--- config.mk ---
export PLATFORM = asap7
export DESIGN_NAME = alsu_acc_ctrl
export DESIGN_NICKNAME = d
export VERILOG_FILES = /design/src/rtl/alsu_pkg.sv /design/src/rtl/alsu_flag_gen.sv /design/src/rtl/alsu_acc_ctrl.sv
export SDC_FILE = /design/constraint.sdc
export NUM_CORES = 1
export LEC_CHECK = 0
export ABC_AREA = 1
export BUFFER_PORTS_ARGS = -buffer_cell BUFx3_ASAP7_75t_R
export CAP_MARGIN = 5
export CORE_MARGIN = 1
export CORE_UTILIZATION = 55
export CORNER = TC
export DETAILED_ROUTE_END_ITERATION = 10
export PLACE_DENSITY = 0.94
export SYNTH_ARGS = -nofsm -noshare
export SYNTH_HDL_FRONTEND = slang
export SYNTH_HIERARCHICAL = 1
export SYNTH_MINIMUM_KEEP_SIZE = 0
export SYNTH_SLANG_ARGS = --single-unit
--- constraint.sdc ---
# times in ps, capacitances in fF
create_clock -name clk -period 390 [get_ports clk]
set_input_delay 39 -clock clk [delete_from_list [all_inputs] [get_ports clk]]
set_output_delay 39 -clock clk [all_outputs]
set_load 5 [all_outputs]
--- src/rtl/alsu_pkg.sv ---
// alsu_pkg: shared width, FSM state type and op-group encodings for the ALSU accumulator controller
package alsu_pkg;
  localparam int W = 8;
  typedef enum logic [1:0] {IDLE, EXEC, DONE} state_t;
  localparam logic [1:0] ARITH = 2'b00;
  localparam logic [1:0] LOGIC = 2'b01;
  localparam logic [1:0] SHR   = 2'b10;
  localparam logic [1:0] SHL   = 2'b11;
endpackage

--- src/rtl/alsu_flag_gen.sv ---
// alsu_flag_gen: combinational Z/N/C status from ALSU result, carry-out and op group
module alsu_flag_gen
  import alsu_pkg::*;
(
  input  logic [W-1:0] f,
  input  logic         cout,
  input  logic [1:0]   grp,
  output logic         z,
  output logic         n,
  output logic         c
);
  always_comb begin
    z = (f == '0);
    n = f[W-1];
    c = (grp == LOGIC) ? 1'b0 : cout;
  end
endmodule

--- src/rtl/alsu_acc_ctrl.sv ---
// alsu_acc_ctrl: accumulator/FSM driving an external ALSU; ALSU_ACC_STICKY_OVF_EN makes flag_v sticky across passes
module alsu_acc_ctrl
  import alsu_pkg::*;
(
  input  logic         clk,
  input  logic         rst_n,
  input  logic         cmd_valid,
  output logic         cmd_ready,
  input  logic [3:0]   cmd_op,
  input  logic         cmd_cin,
  input  logic [W-1:0] cmd_b,
  input  logic [2:0]   cmd_cnt,
  input  logic         cmd_load,
  output logic [W-1:0] alsu_a,
  output logic [W-1:0] alsu_b,
  output logic         alsu_cin,
  output logic [3:0]   alsu_s,
  input  logic [W-1:0] alsu_f,
  input  logic         alsu_cout,
  input  logic         alsu_ovf,
  output logic [W-1:0] acc,
  output logic         flag_z,
  output logic         flag_n,
  output logic         flag_c,
  output logic         flag_v,
  output logic         rsp_valid,
  input  logic         rsp_ready
);
  state_t state, nxt;
  logic [3:0] op_r;
  logic [W-1:0] b_r;
  logic cin_r;
  logic [2:0] rem;
  logic fz, fn, fc;
  logic accept, exec;
  alsu_flag_gen u_flags (.f(alsu_f), .cout(alsu_cout), .grp(op_r[3:2]), .z(fz), .n(fn), .c(fc));
  always_comb begin
    accept = (state == IDLE) && cmd_valid;
    exec = (state == EXEC);
    nxt = accept ? (cmd_load ? DONE : EXEC) :
          (exec && rem == 3'd0) ? DONE :
          (state == DONE && rsp_ready) ? IDLE : state;
    cmd_ready = (state == IDLE);
    rsp_valid = (state == DONE);
    alsu_a = acc;
    alsu_b = exec ? b_r : '0;
    alsu_cin = exec && cin_r;
    alsu_s = exec ? op_r : 4'b0000;
  end
  // rem holds passes still to run after the current one, so P-1 is loaded at accept
  always_ff @(posedge clk or negedge rst_n) begin
    if (!rst_n) begin
      state <= IDLE;
      acc <= '0;
      op_r <= '0;
      b_r <= '0;
      cin_r <= 1'b0;
      rem <= '0;
      flag_z <= 1'b0;
      flag_n <= 1'b0;
      flag_c <= 1'b0;
      flag_v <= 1'b0;
    end else begin
      state <= nxt;
      if (accept && cmd_load) begin
        acc <= cmd_b;
        flag_z <= (cmd_b == '0);
        flag_n <= cmd_b[W-1];
        flag_c <= 1'b0;
        flag_v <= 1'b0;
      end else if (accept) begin
        op_r <= cmd_op;
        b_r <= cmd_b;
        cin_r <= cmd_cin;
        rem <= cmd_op[3] ? cmd_cnt : 3'd0;
        flag_v <= 1'b0;
      end else if (exec) begin
        acc <= alsu_f;
        flag_z <= fz;
        flag_n <= fn;
        flag_c <= fc;
`ifdef ALSU_ACC_STICKY_OVF_EN
        flag_v <= flag_v | alsu_ovf;
`else
        flag_v <= alsu_ovf;
`endif
        if (rem != 3'd0) rem <= rem - 3'd1;
      end
    end
  end
endmodule

--- asap7_excerpts/config.mk ---
# From asap7/config.mk (excerpt)
# The design's config.mk overrides what is set with ?=.
export DONT_USE_CELLS          = *x1p*_ASAP7* *xp*_ASAP7*
export DONT_USE_CELLS          += SDF* ICG*
export MIN_ROUTING_LAYER       ?= M2
export MIN_CLK_ROUTING_LAYER   ?= M4
export MAX_ROUTING_LAYER       ?= M7
--- asap7_excerpts/tech.lef ---
# From asap7/lef/asap7_tech_1x_201209.lef (excerpt)
LAYER M1
  TYPE ROUTING ;
  DIRECTION VERTICAL ;
  PITCH 0.036 ;
  WIDTH 0.018 ;
END M1
LAYER M2
  TYPE ROUTING ;
  DIRECTION HORIZONTAL ;
  WIDTH 0.018 ;
  PITCH 0.045 0.036 ;
END M2
LAYER M3
  TYPE ROUTING ;
  DIRECTION VERTICAL ;
  PITCH 0.036 ;
  WIDTH 0.018 ;
END M3
LAYER M4
  TYPE ROUTING ;
  DIRECTION HORIZONTAL ;
  PITCH 0.048 ;
  WIDTH 0.024 ;
END M4
LAYER M5
  TYPE ROUTING ;
  DIRECTION VERTICAL ;
  PITCH 0.048 ;
  WIDTH 0.024 ;
END M5
LAYER M6
  TYPE ROUTING ;
  DIRECTION HORIZONTAL ;
  PITCH 0.064 ;
  WIDTH 0.032 ;
END M6
LAYER M7
  TYPE ROUTING ;
  DIRECTION VERTICAL ;
  PITCH 0.064 ;
  WIDTH 0.032 ;
  TYPE ROUTING ;
  DIRECTION VERTICAL ;
END M7
# From asap7/lef/asap7sc7p5t_28_R_1x_220121a.lef (excerpt)
SITE asap7sc7p5t
  CLASS CORE ;
  SIZE 0.054 BY 0.270 ;
END asap7sc7p5t
--- asap7_excerpts/setRC.tcl ---
# From asap7/setRC.tcl (excerpt)
# Resistance in kohm and capacitance in fF, per um of wire. Final timing uses extracted values instead.
set_layer_rc -layer M2 -resistance 4.62311E-02 -capacitance 1.84542E-01
set_layer_rc -layer M3 -resistance 3.63251E-02 -capacitance 1.53955E-01
set_layer_rc -layer M4 -resistance 2.03083E-02 -capacitance 1.89434E-01
set_layer_rc -layer M5 -resistance 1.93005E-02 -capacitance 1.71593E-01
set_layer_rc -layer M6 -resistance 1.18619E-02 -capacitance 1.76146E-01
set_layer_rc -layer M7 -resistance 1.25311E-02 -capacitance 1.47030E-01
set_wire_rc -signal -resistance 3.23151E-02 -capacitance 1.73323E-01
set_wire_rc -clock -resistance 5.13971E-02 -capacitance 1.44549E-01
--- asap7_excerpts/cells.lib ---
/* Excerpt of the cell library that the flow read, with its values unchanged. It holds, for a
   selection of cell families, the type with the most total area after synthesis of run 1. Some
   cells of the worst setup path after synthesis of run 1 are included. Some of that path's arcs
   have their delay table, in full. All files have the units and conditions of the first. Other
   cells, attributes and tables are omitted. */
/* asap7/lib/NLDM/asap7sc7p5t_INVBUF_RVT_TT_nldm_220122.lib.gz */
library (asap7sc7p5t_INVBUF_RVT_TT_nldm_211120) {
  delay_model : table_lookup;
  capacitive_load_unit (1,ff);
  leakage_power_unit : "1pW";
  time_unit : "1ps";
  voltage_unit : "1V";
  input_threshold_pct_fall : 50;
  input_threshold_pct_rise : 50;
  nom_temperature : 25;
  nom_voltage : 0.7;
  output_threshold_pct_fall : 50;
  output_threshold_pct_rise : 50;
  slew_lower_threshold_pct_fall : 10;
  slew_lower_threshold_pct_rise : 10;
  slew_upper_threshold_pct_fall : 90;
  slew_upper_threshold_pct_rise : 90;
  operating_conditions (PVT_0P7V_25C) {
    process : 1;
    temperature : 25;
    voltage : 0.7;
  }
  lu_table_template (delay_template_7x7_x1) {
    variable_1 : input_net_transition;
    variable_2 : total_output_net_capacitance;
  }
  cell (INVx2_ASAP7_75t_R) {
    area : 0.05832;
    pin (Y) {
      direction : output;
      function : "!A";
      max_capacitance : 92.16;
      timing () {
        related_pin : "A";
        timing_sense : negative_unate;
        timing_type : combinational;
        cell_rise (delay_template_7x7_x1) {
          index_1 ("5, 10, 20, 40, 80, 160, 320");
          index_2 ("1.44, 2.88, 5.76, 11.52, 23.04, 46.08, 92.16");
          values ( \
            "6.49347, 9.41474, 15.2047, 26.5584, 49.3146, 94.8683, 185.85", \
            "8.27935, 11.1874, 16.9408, 28.3718, 51.0889, 96.5722, 187.521", \
            "11.0707, 14.8192, 20.7805, 32.1129, 54.7735, 100.292, 191.147", \
            "14.8689, 20.0835, 27.8112, 39.6002, 62.1793, 107.58, 198.812", \
            "20.0249, 27.2426, 38.1003, 53.869, 77.4781, 122.866, 213.88", \
            "27.0267, 36.9854, 52.263, 74.0819, 105.708, 153.744, 243.782", \
            "36.7686, 50.5268, 71.2707, 101.886, 145.512, 209.626, 305.512" \
          );
        }
      }
    }
    pin (A) {
      direction : input;
      capacitance : 1.19281;
    }
  }
}
/* asap7/lib/NLDM/asap7sc7p5t_OA_RVT_TT_nldm_211120.lib.gz */
library (asap7sc7p5t_OA_RVT_TT_nldm_211120) {
  cell (OAI21x1_ASAP7_75t_R) {
    area : 0.11664;
    leakage_power () {
      value : 140.085;
    }
    pin (Y) {
      direction : output;
      function : "(!A1 * !A2) + (!B)";
      max_capacitance : 46.08;
    }
    pin (A1) {
      direction : input;
      capacitance : 1.1124;
    }
    pin (A2) {
      direction : input;
      capacitance : 0.952497;
    }
    pin (B) {
      direction : input;
      capacitance : 1.25069;
    }
  }
}
/* asap7/lib/NLDM/asap7sc7p5t_SEQ_RVT_TT_nldm_220123.lib */
library (asap7sc7p5t_SEQ_RVT_TT_nldm_220123) {
  lu_table_template (delay_template_7x7) {
    variable_1 : input_net_transition;
    variable_2 : total_output_net_capacitance;
  }
  cell (DFFASRHQNx1_ASAP7_75t_R) {
    area : 0.37908;
    leakage_power () {
      value : 288.555;
    }
    pin (QN) {
      direction : output;
      function : "IQN";
      max_capacitance : 46.08;
      timing () {
        related_pin : "CLK";
        timing_sense : non_unate;
        timing_type : rising_edge;
        cell_fall (delay_template_7x7) {
          index_1 ("5, 10, 20, 40, 80, 160, 320");
          index_2 ("0.72, 1.44, 2.88, 5.76, 11.52, 23.04, 46.08");
          values ( \
            "52.3163, 58.133, 67.2161, 80.6453, 102.26, 141.037, 216.121", \
            "54.0278, 59.8579, 68.9454, 82.3745, 103.994, 142.767, 217.848", \
            "57.3852, 63.2169, 72.3062, 85.7377, 107.359, 146.133, 221.215", \
            "63.0432, 68.8819, 77.9739, 91.4094, 113.046, 151.79, 226.828", \
            "71.2421, 77.1001, 86.1947, 99.6339, 121.274, 160.028, 235.072", \
            "82.509, 88.3227, 97.4044, 110.844, 132.466, 171.227, 246.26", \
            "97.6352, 103.419, 112.47, 125.896, 147.549, 186.348, 261.403" \
          );
        }
      }
    }
    pin (CLK) {
      direction : input;
      capacitance : 0.462899;
    }
    pin (D) {
      direction : input;
      capacitance : 0.561679;
    }
    pin (RESETN) {
      direction : input;
      capacitance : 0.73979;
    }
    pin (SETN) {
      direction : input;
      capacitance : 1.07945;
    }
    ff (IQN,IQNN) {
      clear : "!SETN";
      clocked_on : "CLK";
      next_state : "!D";
      preset : "!RESETN";
    }
  }
}
/* asap7/lib/NLDM/asap7sc7p5t_SIMPLE_RVT_TT_nldm_211120.lib.gz */
library (asap7sc7p5t_SIMPLE_RVT_TT_nldm_211120) {
  lu_table_template (delay_template_7x7_x1) {
    variable_1 : input_net_transition;
    variable_2 : total_output_net_capacitance;
  }
  cell (NAND2x1_ASAP7_75t_R) {
    area : 0.08748;
    leakage_power () {
      value : 91.2355;
    }
    pin (Y) {
      direction : output;
      function : "(!A) + (!B)";
      max_capacitance : 46.08;
    }
    pin (A) {
      direction : input;
      capacitance : 0.990183;
    }
    pin (B) {
      direction : input;
      capacitance : 0.990331;
    }
  }
  cell (NOR2x1_ASAP7_75t_R) {
    area : 0.08748;
    leakage_power () {
      value : 82.0628;
    }
    pin (Y) {
      direction : output;
      function : "(!A * !B)";
      max_capacitance : 46.08;
      timing () {
        related_pin : "B";
        timing_sense : negative_unate;
        timing_type : combinational;
        cell_fall (delay_template_7x7_x1) {
          index_1 ("5, 10, 20, 40, 80, 160, 320");
          index_2 ("0.72, 1.44, 2.88, 5.76, 11.52, 23.04, 46.08");
          values ( \
            "7.43746, 9.9339, 14.7059, 24.0768, 42.7838, 80.1094, 154.764", \
            "9.06089, 11.5417, 16.4448, 25.7787, 44.5342, 81.8424, 156.466", \
            "11.6821, 14.8341, 19.867, 29.299, 48.0189, 85.2409, 159.968", \
            "15.2783, 19.5744, 26.2043, 36.3938, 55.0684, 92.5107, 166.811", \
            "20.1884, 25.9605, 35.1044, 48.7026, 69.7167, 107.044, 181.205", \
            "26.9752, 34.8514, 47.2917, 66.0905, 94.0984, 135.964, 210.14", \
            "36.3657, 47.0843, 63.6853, 89.4632, 127.108, 184.665, 268.804" \
          );
        }
      }
    }
    pin (A) {
      direction : input;
      capacitance : 1.00136;
    }
    pin (B) {
      direction : input;
      capacitance : 1.01718;
    }
  }
}
* Use of the excerpt's cells after synthesis of run 1
** Cells by type
- DFFASRHQNx1 :: number 30, area 11.372 µm²
- NOR2x1 :: number 41, area 3.587 µm²
- NAND2x1 :: number 29, area 2.537 µm²
- OAI21x1 :: number 11, area 1.283 µm²
- INVx2 :: number 2, area 0.117 µm²
- other types (21) :: number 89, area 8.340 µm²
- total :: number 202, area 27.235 µm²

* Worst setup path after synthesis of run 1, arc by arc
OpenSTA, ideal clock, no wires.
** Launch
- Path type :: register to output
- Launch clock arrival :: 0.0 ps
** Arcs
- DFFASRHQNx1 :: pins CLK -> QN, edge in and out rise -> fall, slew at the input 0.0 ps, output load 2.34 fF, cell delay 62.1 ps
- BUFx12f :: pins A -> Y, edge in and out fall -> fall, slew at the input 34.3 ps, output load 9.70 fF, cell delay 27.5 ps
- INVx2 :: pins A -> Y, edge in and out fall -> rise, slew at the input 11.9 ps, output load 2.71 fF, cell delay 11.5 ps
- NOR2x1 :: pins B -> Y, edge in and out rise -> fall, slew at the input 14.6 ps, output load 1.82 fF, cell delay 14.4 ps
- INVx2 :: pins A -> Y, edge in and out fall -> rise, slew at the input 18.5 ps, output load 2.80 fF, cell delay 14.1 ps
- BUFx2 :: pins A -> Y, edge in and out rise -> rise, slew at the input 16.5 ps, output load 10.17 fF, cell delay 39.2 ps
- NOR2x1 :: pins B -> Y, edge in and out rise -> fall, slew at the input 48.0 ps, output load 5.00 fF, cell delay 36.0 ps
** At the end point
- Arrival time :: 204.8 ps
- Required time :: 351.0 ps
- Path slack :: 146.2 ps

==> results of run 1 <==
==> routing by layer <==
layer / vias to the layer above / GRT usage
M3: 135 / 0.144
M4: 40 / 0.0359
M7: - / 0
M1: 780 / -
M6: 0 / 0
M2: 1045 / 0.180
M5: 0 / 0.0529
==> cells by family (layout without fill, tap and decap cells) <==
logic type / count (synthesis) / after routing / share of synthesized area
AO/OA/AOI/OAI: 44 / 44 / 0.184
other: 1 / 30 / 0.00161
buffers and inverters: 44 / 111 / 0.106
XOR/XNOR: 2 / 2 / 0.0118
flip-flops: 30 / 30 / 0.418
AND/OR/NAND/NOR: 81 / 81 / 0.279
==> where the power goes <==
group / switching [uW] / leakage [uW] / total [uW] / internal, uW
Clock: 32.6 / 0.00103 / 68.0 / 35.4
Sequential: 41.0 / 0.00512 / 193 / 152
Combinational: 228 / 0.0186 / 381 / 153
Total: 301 / 0.0248 / 642 / 340
==> worst max path at each step <==
stage,slack (ps),endpoint,depth (start not counted),from
finish,54,alsu_b[0],5,state[1]$_DFFE_PN0P_
global route,41,alsu_b[0],5,state[1]$_DFFE_PN0P_
CTS,52,alsu_b[0],5,state[1]$_DFFE_PN0P_
detailed placement,76,flag_z$_DFFE_PN0P_,7,state[1]$_DFFE_PN0P_
global placement,84,flag_z$_DFFE_PN0P_,7,state[1]$_DFFE_PN0P_
floorplan,146,alsu_b[0],6,state[1]$_DFFE_PN0P_
==> placed cells by master (no fill, tap or decap), types with 3 or more instances in the layout <==
master       count
AOI22x1          7
DFFASRHQNx1     30
AOI21x1          6
TIEHIx1         30
AO21x2          10
AND3x1           4
NAND2x1         29
BUFx3           66
NOR2x2           3
OAI21x1         11
AO21x1           7
NOR2x1          41
BUFx2           14
INVx1           25
==> critical path, stage by stage (launching register included) <==
cell         delay (ps)
DFFASRHQNx1         106
INVx2                29
NOR2x1               20
INVx2                40
NOR2x1               19
BUFx3                27
==> state kept, by name (all words and copies together) (netlist names) <==
| signal | count |
|---|---|
| acc | 8 |
| b_r | 8 |
| op_r | 4 |
| rem | 3 |
| state | 2 |
| cin_r | 1 |
| flag_c | 1 |
| flag_n | 1 |
| flag_v | 1 |
| flag_z | 1 |
==> layout make-up <==
| class | instances | share of cell area |
|---|---|---|
| Inverter | 28 | 0.0360 |
| Sequential cell | 30 | 0.319 |
| Tie cell | 30 | 0.0368 |
| Timing Repair Buffer | 75 | 0.180 |
| Clock buffer | 7 | 0.0217 |
| Multi-Input combinational cell | 127 | 0.363 |
| Tap cell | 50 | 0.0409 |
| Clock inverter | 1 | 0.00205 |
==> metrics by stage <==
stage	area, sq um	worst slack, ps	total power [uW]	cells	utilization
finish	35.6	54.1	642	348	0.758
global route	35.6	40.6	664	348	0.758
CTS	35.1	51.8	641	340	0.745
detailed placement	34.1	75.9	573	331	0.726
global placement	34.1	83.5	569	331	0.726
floorplan	28.5	146	503	231	-
==> repair_timing <==
item / CTS / global route
hold endpoints to repair: 30 / 5
setup endpoints to repair: 0 / 0
hold buffers: 1 / 8
==> results.md, run 1 <==
- DRC viols: 0
- Required @ worst endpoint: between 300 and 400 ps
- P_leak: between 0.02 and 0.025 uW
- Die area: between 80 and 90 sq um
- Syn Area/Cell: about 0.13 sq um
- R2R Path End: flag_z$_DFFE_PN0P_
- Violation count after the first detailed-route iteration: 20
- Worst-case clock buffer depth: 2
- CTS tree: built
- Peak supply drop: between 3 and 4 mV
- Port Buffers: 65
- Clock transition at path regs: 31 ps
- Min Tclk post-route: ~340 ps
- Die width: 9.04 microns
- WL/cell: between 1 and 1.5 microns
- Synth Instances: between 200 and 250
- Fin. max-slew vios: 0
- Sequential-to-total area share from yosys stat: 0.418
- Std cell rows: 25
- Worst Tran Pin Value: around 130 ps
- Startpoint class of the critical path: flop
- Worst rel slew slack: 0.595
- Max Used Layer: M5
- Hold slack: between 2 and 3 ps
- Async set or reset register ratio after synthesis: 1.00
- Worst Hold Endpoint: acc[2]$_DFFE_PN0P_
- Gr ovfl total: 0
- Total wire length: slightly above 500 microns
- Top cells by count, synth: NOR2x1 (41), DFFASRHQNx1 (30), NAND2x1 (29)
- Power density cells: 18000 nW/um^2
- DR WL M3: around 240 microns
- Status: completed
- Yosys top cell by area: DFFASRHQNx1
- MaxCap Viol Count: 0
- Starting density of the core: 0.579
- Setup violators final: 0
- Hold Path Origin: cmd_b[2]
- Area growth syn-to-layout: 30.8%
- Register-to-Register Path Depth: 7
- Reg-to-reg slack, setup: ~77 ps
- Vias per cell: 5.75
- Ant diodes: 0
- Skew final: 4.45 ps
- CTS resizes: 0
- Worst skew pair latency: just over 50 ps
- I/O Pins: 66
- CP endpoint kind: primary output
- Ys Warns: 33
- Fin nets: roughly 330
- Crit Path Category: reg -> out
- Fillers: ~250
- Fin. Hold Viols: 0
- Global-route usage over all layers: 0.0829
- Largest net degree at the start of global routing: 31
- Post-synth top area share: 0.418
- Proportion of layout cells with a drive suffix above 1: 0.349
- HPWL after detailed placement: about 410 microns
- Vias in the first global route: between 1500 and 2000
- M4 WL: roughly 65 microns
- TritonCTS buffer count: 5
- Distinct cells, synth: 26
- Tcrit/Tclk final: 0.861
- Synth Flop Type: DFFASRHQNx1
- First-pass DRT Iterations: 2
- Sequential Area: 11.4 sq um
- First-pass GRT wire length: approximately 830 microns
- R2r startpoint: state[1]$_DFFE_PN0P_
- Via count: 2000
- Fmax: 2.98 GHz
- WHS Path Cells: 3
- Register bit count reported by yosys: 30
- RSZ-0062 raised after global routing: no
- CTS H-tree depth: 2
- Most frequent cell after synthesis: NOR2x1
- Setup_tns: 0 ps
- Area of the core: 47.0 sq um
- Die height: about 9 microns
- Arrival @ worst endpoint: 297 ps
- Routability cong.: 0.491
- Post-Syn Area: 27.2 sq um
- Area of the multi-input gates: between 10 and 15 sq um
- Hold/Removal Path Class: in -> reg
- Total setup buffers inserted after CTS: 0
- Clock Sinks: 30
- Ranking of synthesized cells by area: DFFASRHQNx1 (42%), NOR2x1 (13%), NAND2x1 (9.3%), OAI21x1 (4.7%), INVx1 (4.0%)
- CP max FO: 12
- WL M2: around 180 microns
- CTS Root Cell: BUFx2
- Remaining antenna violation count after routing: 0
No activity file was read; power rests on OpenSTA's default activity.
==> run 2, diff against run 1 <==
Settings changed: PLACE_DENSITY 0.94 to 0.95, SYNTH_HIERARCHICAL 1 to default, SYNTH_MINIMUM_KEEP_SIZE 0 to default.
==> run 2 against run 1 <==
Compared with the run above:
- sequential share of layout area fell by 0.42 points
- largest cell class unchanged
- largest power group unchanged
- register-to-register slack improved by 16 ps
- flip-flop and latch count is 1 lower
- combinational power is 1% higher
- routed wire length shrank 0.39%
- cell area fell by 2.0%
- synthesized cell count decreased by 5.9%
- critical path type unchanged
- count of clock-buffer cells in the layout shrank 1
==> results.md, run 2 <==
- CP cell instances: NAND2x2 -> BUFx3 -> NOR2x1 -> BUFx3
- Skew final: approximately 4.4 ps
- Vias in the first global route: 1800
- Starting density of the core: 0.567
- Total wire length: between 500 and 600 microns
- DR WL M3: between 200 and 250 microns
- Setup_tns: 0 ps
- Hold Path Origin: alsu_f[2]
- Clock Sinks: 29
- Ant diodes: 0
- Die height: 8.88 microns
- Fin. max-slew vios: 0
- First-pass GRT wire length: between 800 and 900 microns
- Required @ worst endpoint: between 300 and 400 ps
- WL/cell: 1.50 microns
- Fillers: around 240
- Register-to-Register Path Depth: 4
- R2r startpoint: state[1]$_DFFE_PN0P_
- P_leak: 0.0244 uW
- Status: completed
- I/O Pins: 66
- Port Buffers: between 60 and 70
- Power density cells: ~18000 nW/um^2
- Commonest cells after routing, fill and taps aside: BUFx3 (66), NOR2x1 (44), DFFASRHQNx1 (29), TIEHIx1 (29), NAND2x1 (25)
- Yosys top cell by area: DFFASRHQNx1
- Worst skew pair latency: 51 ps
- CTS H-tree depth: 2
- Violation count after the first detailed-route iteration: 33
- Final worst slack: 63.4 ps
- HPWL after detailed placement: between 400 and 500 microns
- R2R Path End: b_r[6]$_DFFE_PN0P_
- Clock transition at path regs: 30 ps
- First-pass DRT Iterations: 2
- Tcrit/Tclk final: 0.837
- Reg-to-reg slack, setup: slightly above 90 ps
- Crit Path Category: reg -> out
- CTS tree: built
- Routability cong.: approximately 0.49
- Sequential-to-total area share from yosys stat: 0.422
- Synth Instances: 190
- RSZ-0062 raised after global routing: no
- Async set or reset register ratio after synthesis: 1.00
- Worst Tran Pin Value: about 120 ps
- Startpoint class of the critical path: flop
- Distinct cells, synth: 25
- Biggest regs: acc: 8 flops, b_r: 8 flops, op_r: 4 flops
- MaxCap Viol Count: 0
- Total setup buffers inserted after CTS: 0
- M4 WL: about 78 microns
- CP top delay family: flip-flops
- Register bit count reported by yosys: 29
- TritonCTS buffer count: 5
- Sequential Area: approximately 11 sq um
- Most frequent cell after synthesis: NOR2x1
- Remaining antenna violation count after routing: 0
- Syn Area/Cell: about 0.14 sq um
- Area of the multi-input gates: 12.6 sq um
- WL M2: 163 microns
- Pre-CTS WS: 99.6 ps
- Ys Warns: 1
- Fin. Hold Viols: 0
- CP max-delay cell: DFFASRHQNx1
- DRC viols: 0
- CP max FO: 14
- Post-Syn Area: about 26 sq um
- Die area: slightly below 80 sq um
- Ranking of synthesized cells by area: DFFASRHQNx1 (42%), NOR2x1 (15%), NAND2x1 (8.4%), OAI21x1 (4.5%), AO21x2 (4.3%)
- Worst rel slew slack: 0.630
- Min Tclk post-route: ~330 ps
- Worst path bufs/invs: 2
- Worst-case clock buffer depth: 2
- Commonest non-fill, non-tap cell in the layout: BUFx3
- Post-synth top area share: 0.422
- Fmax: 3.06 GHz
- Synth Flop Type: DFFASRHQNx1
- Top cell by count, worst path: BUFx3
- Area of the core: ~46 sq um
- Peak supply drop: between 3 and 4 mV
- Fin nets: around 320
- Proportion of layout cells with a drive suffix above 1: 0.386
- Vias per cell: between 5 and 6
- Top cells by count, synth: NOR2x1 (44), DFFASRHQNx1 (29), NAND2x1 (25)
- Max incr delay on CP: approximately 100 ps
- Largest net degree at the start of global routing: 30
- Setup violators final: 0
- Global-route usage over all layers: 0.0824
- Die width: just under 9 microns
- Power, Total: between 600 and 700 uW
- WHS Path Cells: 3
- Arrival @ worst endpoint: 288 ps
- Std cell rows: 25
- Hold/Removal Path Class: in -> reg
- CP endpoint kind: primary output
- CTS Root Cell: BUFx2
- Gr ovfl total: 0
- Area growth syn-to-layout: 34.1%
- Worst Hold Endpoint: acc[2]$_DFFE_PN0P_
- Via count: about 1900
run 2: final cells by class:
class	count	area share
multi-input cells	123	0.360
flip-flops and latches	29	0.315
repair buffers	81	0.197
well taps	50	0.0418
tie cells	29	0.0363
inverters	23	0.0305
clock buffers	6	0.0155
clock inverters	2	0.00459
run 2: worst max path at each step:
stage / startpoint / endpoint / slack (ps) / cells past startpoint
after floorplan: state[0]$_DFFE_PN0P_ / op_r[2]$_DFFE_PN0P_ / 136 / 5
after global placement: state[1]$_DFFE_PN0P_ / b_r[7]$_DFFE_PN0P_ / 108 / 4
after detailed placement: state[1]$_DFFE_PN0P_ / b_r[0]$_DFFE_PN0P_ / 100 / 4
after CTS: state[1]$_DFFE_PN0P_ / alsu_b[1] / 62 / 4
after global routing: state[1]$_DFFE_PN0P_ / alsu_b[1] / 53 / 4
final: state[1]$_DFFE_PN0P_ / alsu_b[1] / 63 / 4
run 2: layer usage:
layer / GRT usage / share of wire / vias to the layer above
M1: - / - / 761
M2: 0.167 / 0.32 / 984
M3: 0.145 / 0.45 / 152
M4: 0.0433 / 0.15 / 41
M5: 0.0548 / 0.079 / 0
M6: 0 / 0 / 0
M7: 0 / 0 / -
run 2: cell families (layout without fill, tap and decap cells):
group | count (synthesis) | count (layout) | share of synthesized area
simple gates | 80 | 80 | 0.289
buf+inv | 37 | 112 | 0.0936
compound gates | 41 | 41 | 0.181
xor+xnor | 2 | 2 | 0.0123
other cells | 1 | 29 | 0.00168
flops | 29 | 29 | 0.422
run 2: report_power, final:
part,internal [uW],switching (uW)
Combinational,156,229
Clock,23.8,33.5
Sequential,150,42.3
run 2: worst reg2reg max path, stage delays in order, from the launching register on:
cell and delay, ps:
DFFASRHQNx1 104, NAND3x2 62, NOR2x2 68, NOR2x1 25, AO21x2 21
run 2: metrics by stage:
stage	area, sq um	utilization	hold slack, ps	instances
final	34.9	0.760	3.88	343
after global routing	34.9	0.760	0.565	343
after CTS	33.9	0.738	0.614	329
after detailed placement	33.1	0.721	53.2	320
after global placement	33.1	0.721	52.3	320
after floorplan	27.3	-	17.8	218
run 2: timing repair:
item / 4_1_cts / 5_1_grt
setup endpoints to repair: 0 / 0
endpoints found under the hold margin: 29 / 9
hold buffers: 1 / 14
resized for setup: 0 / 0
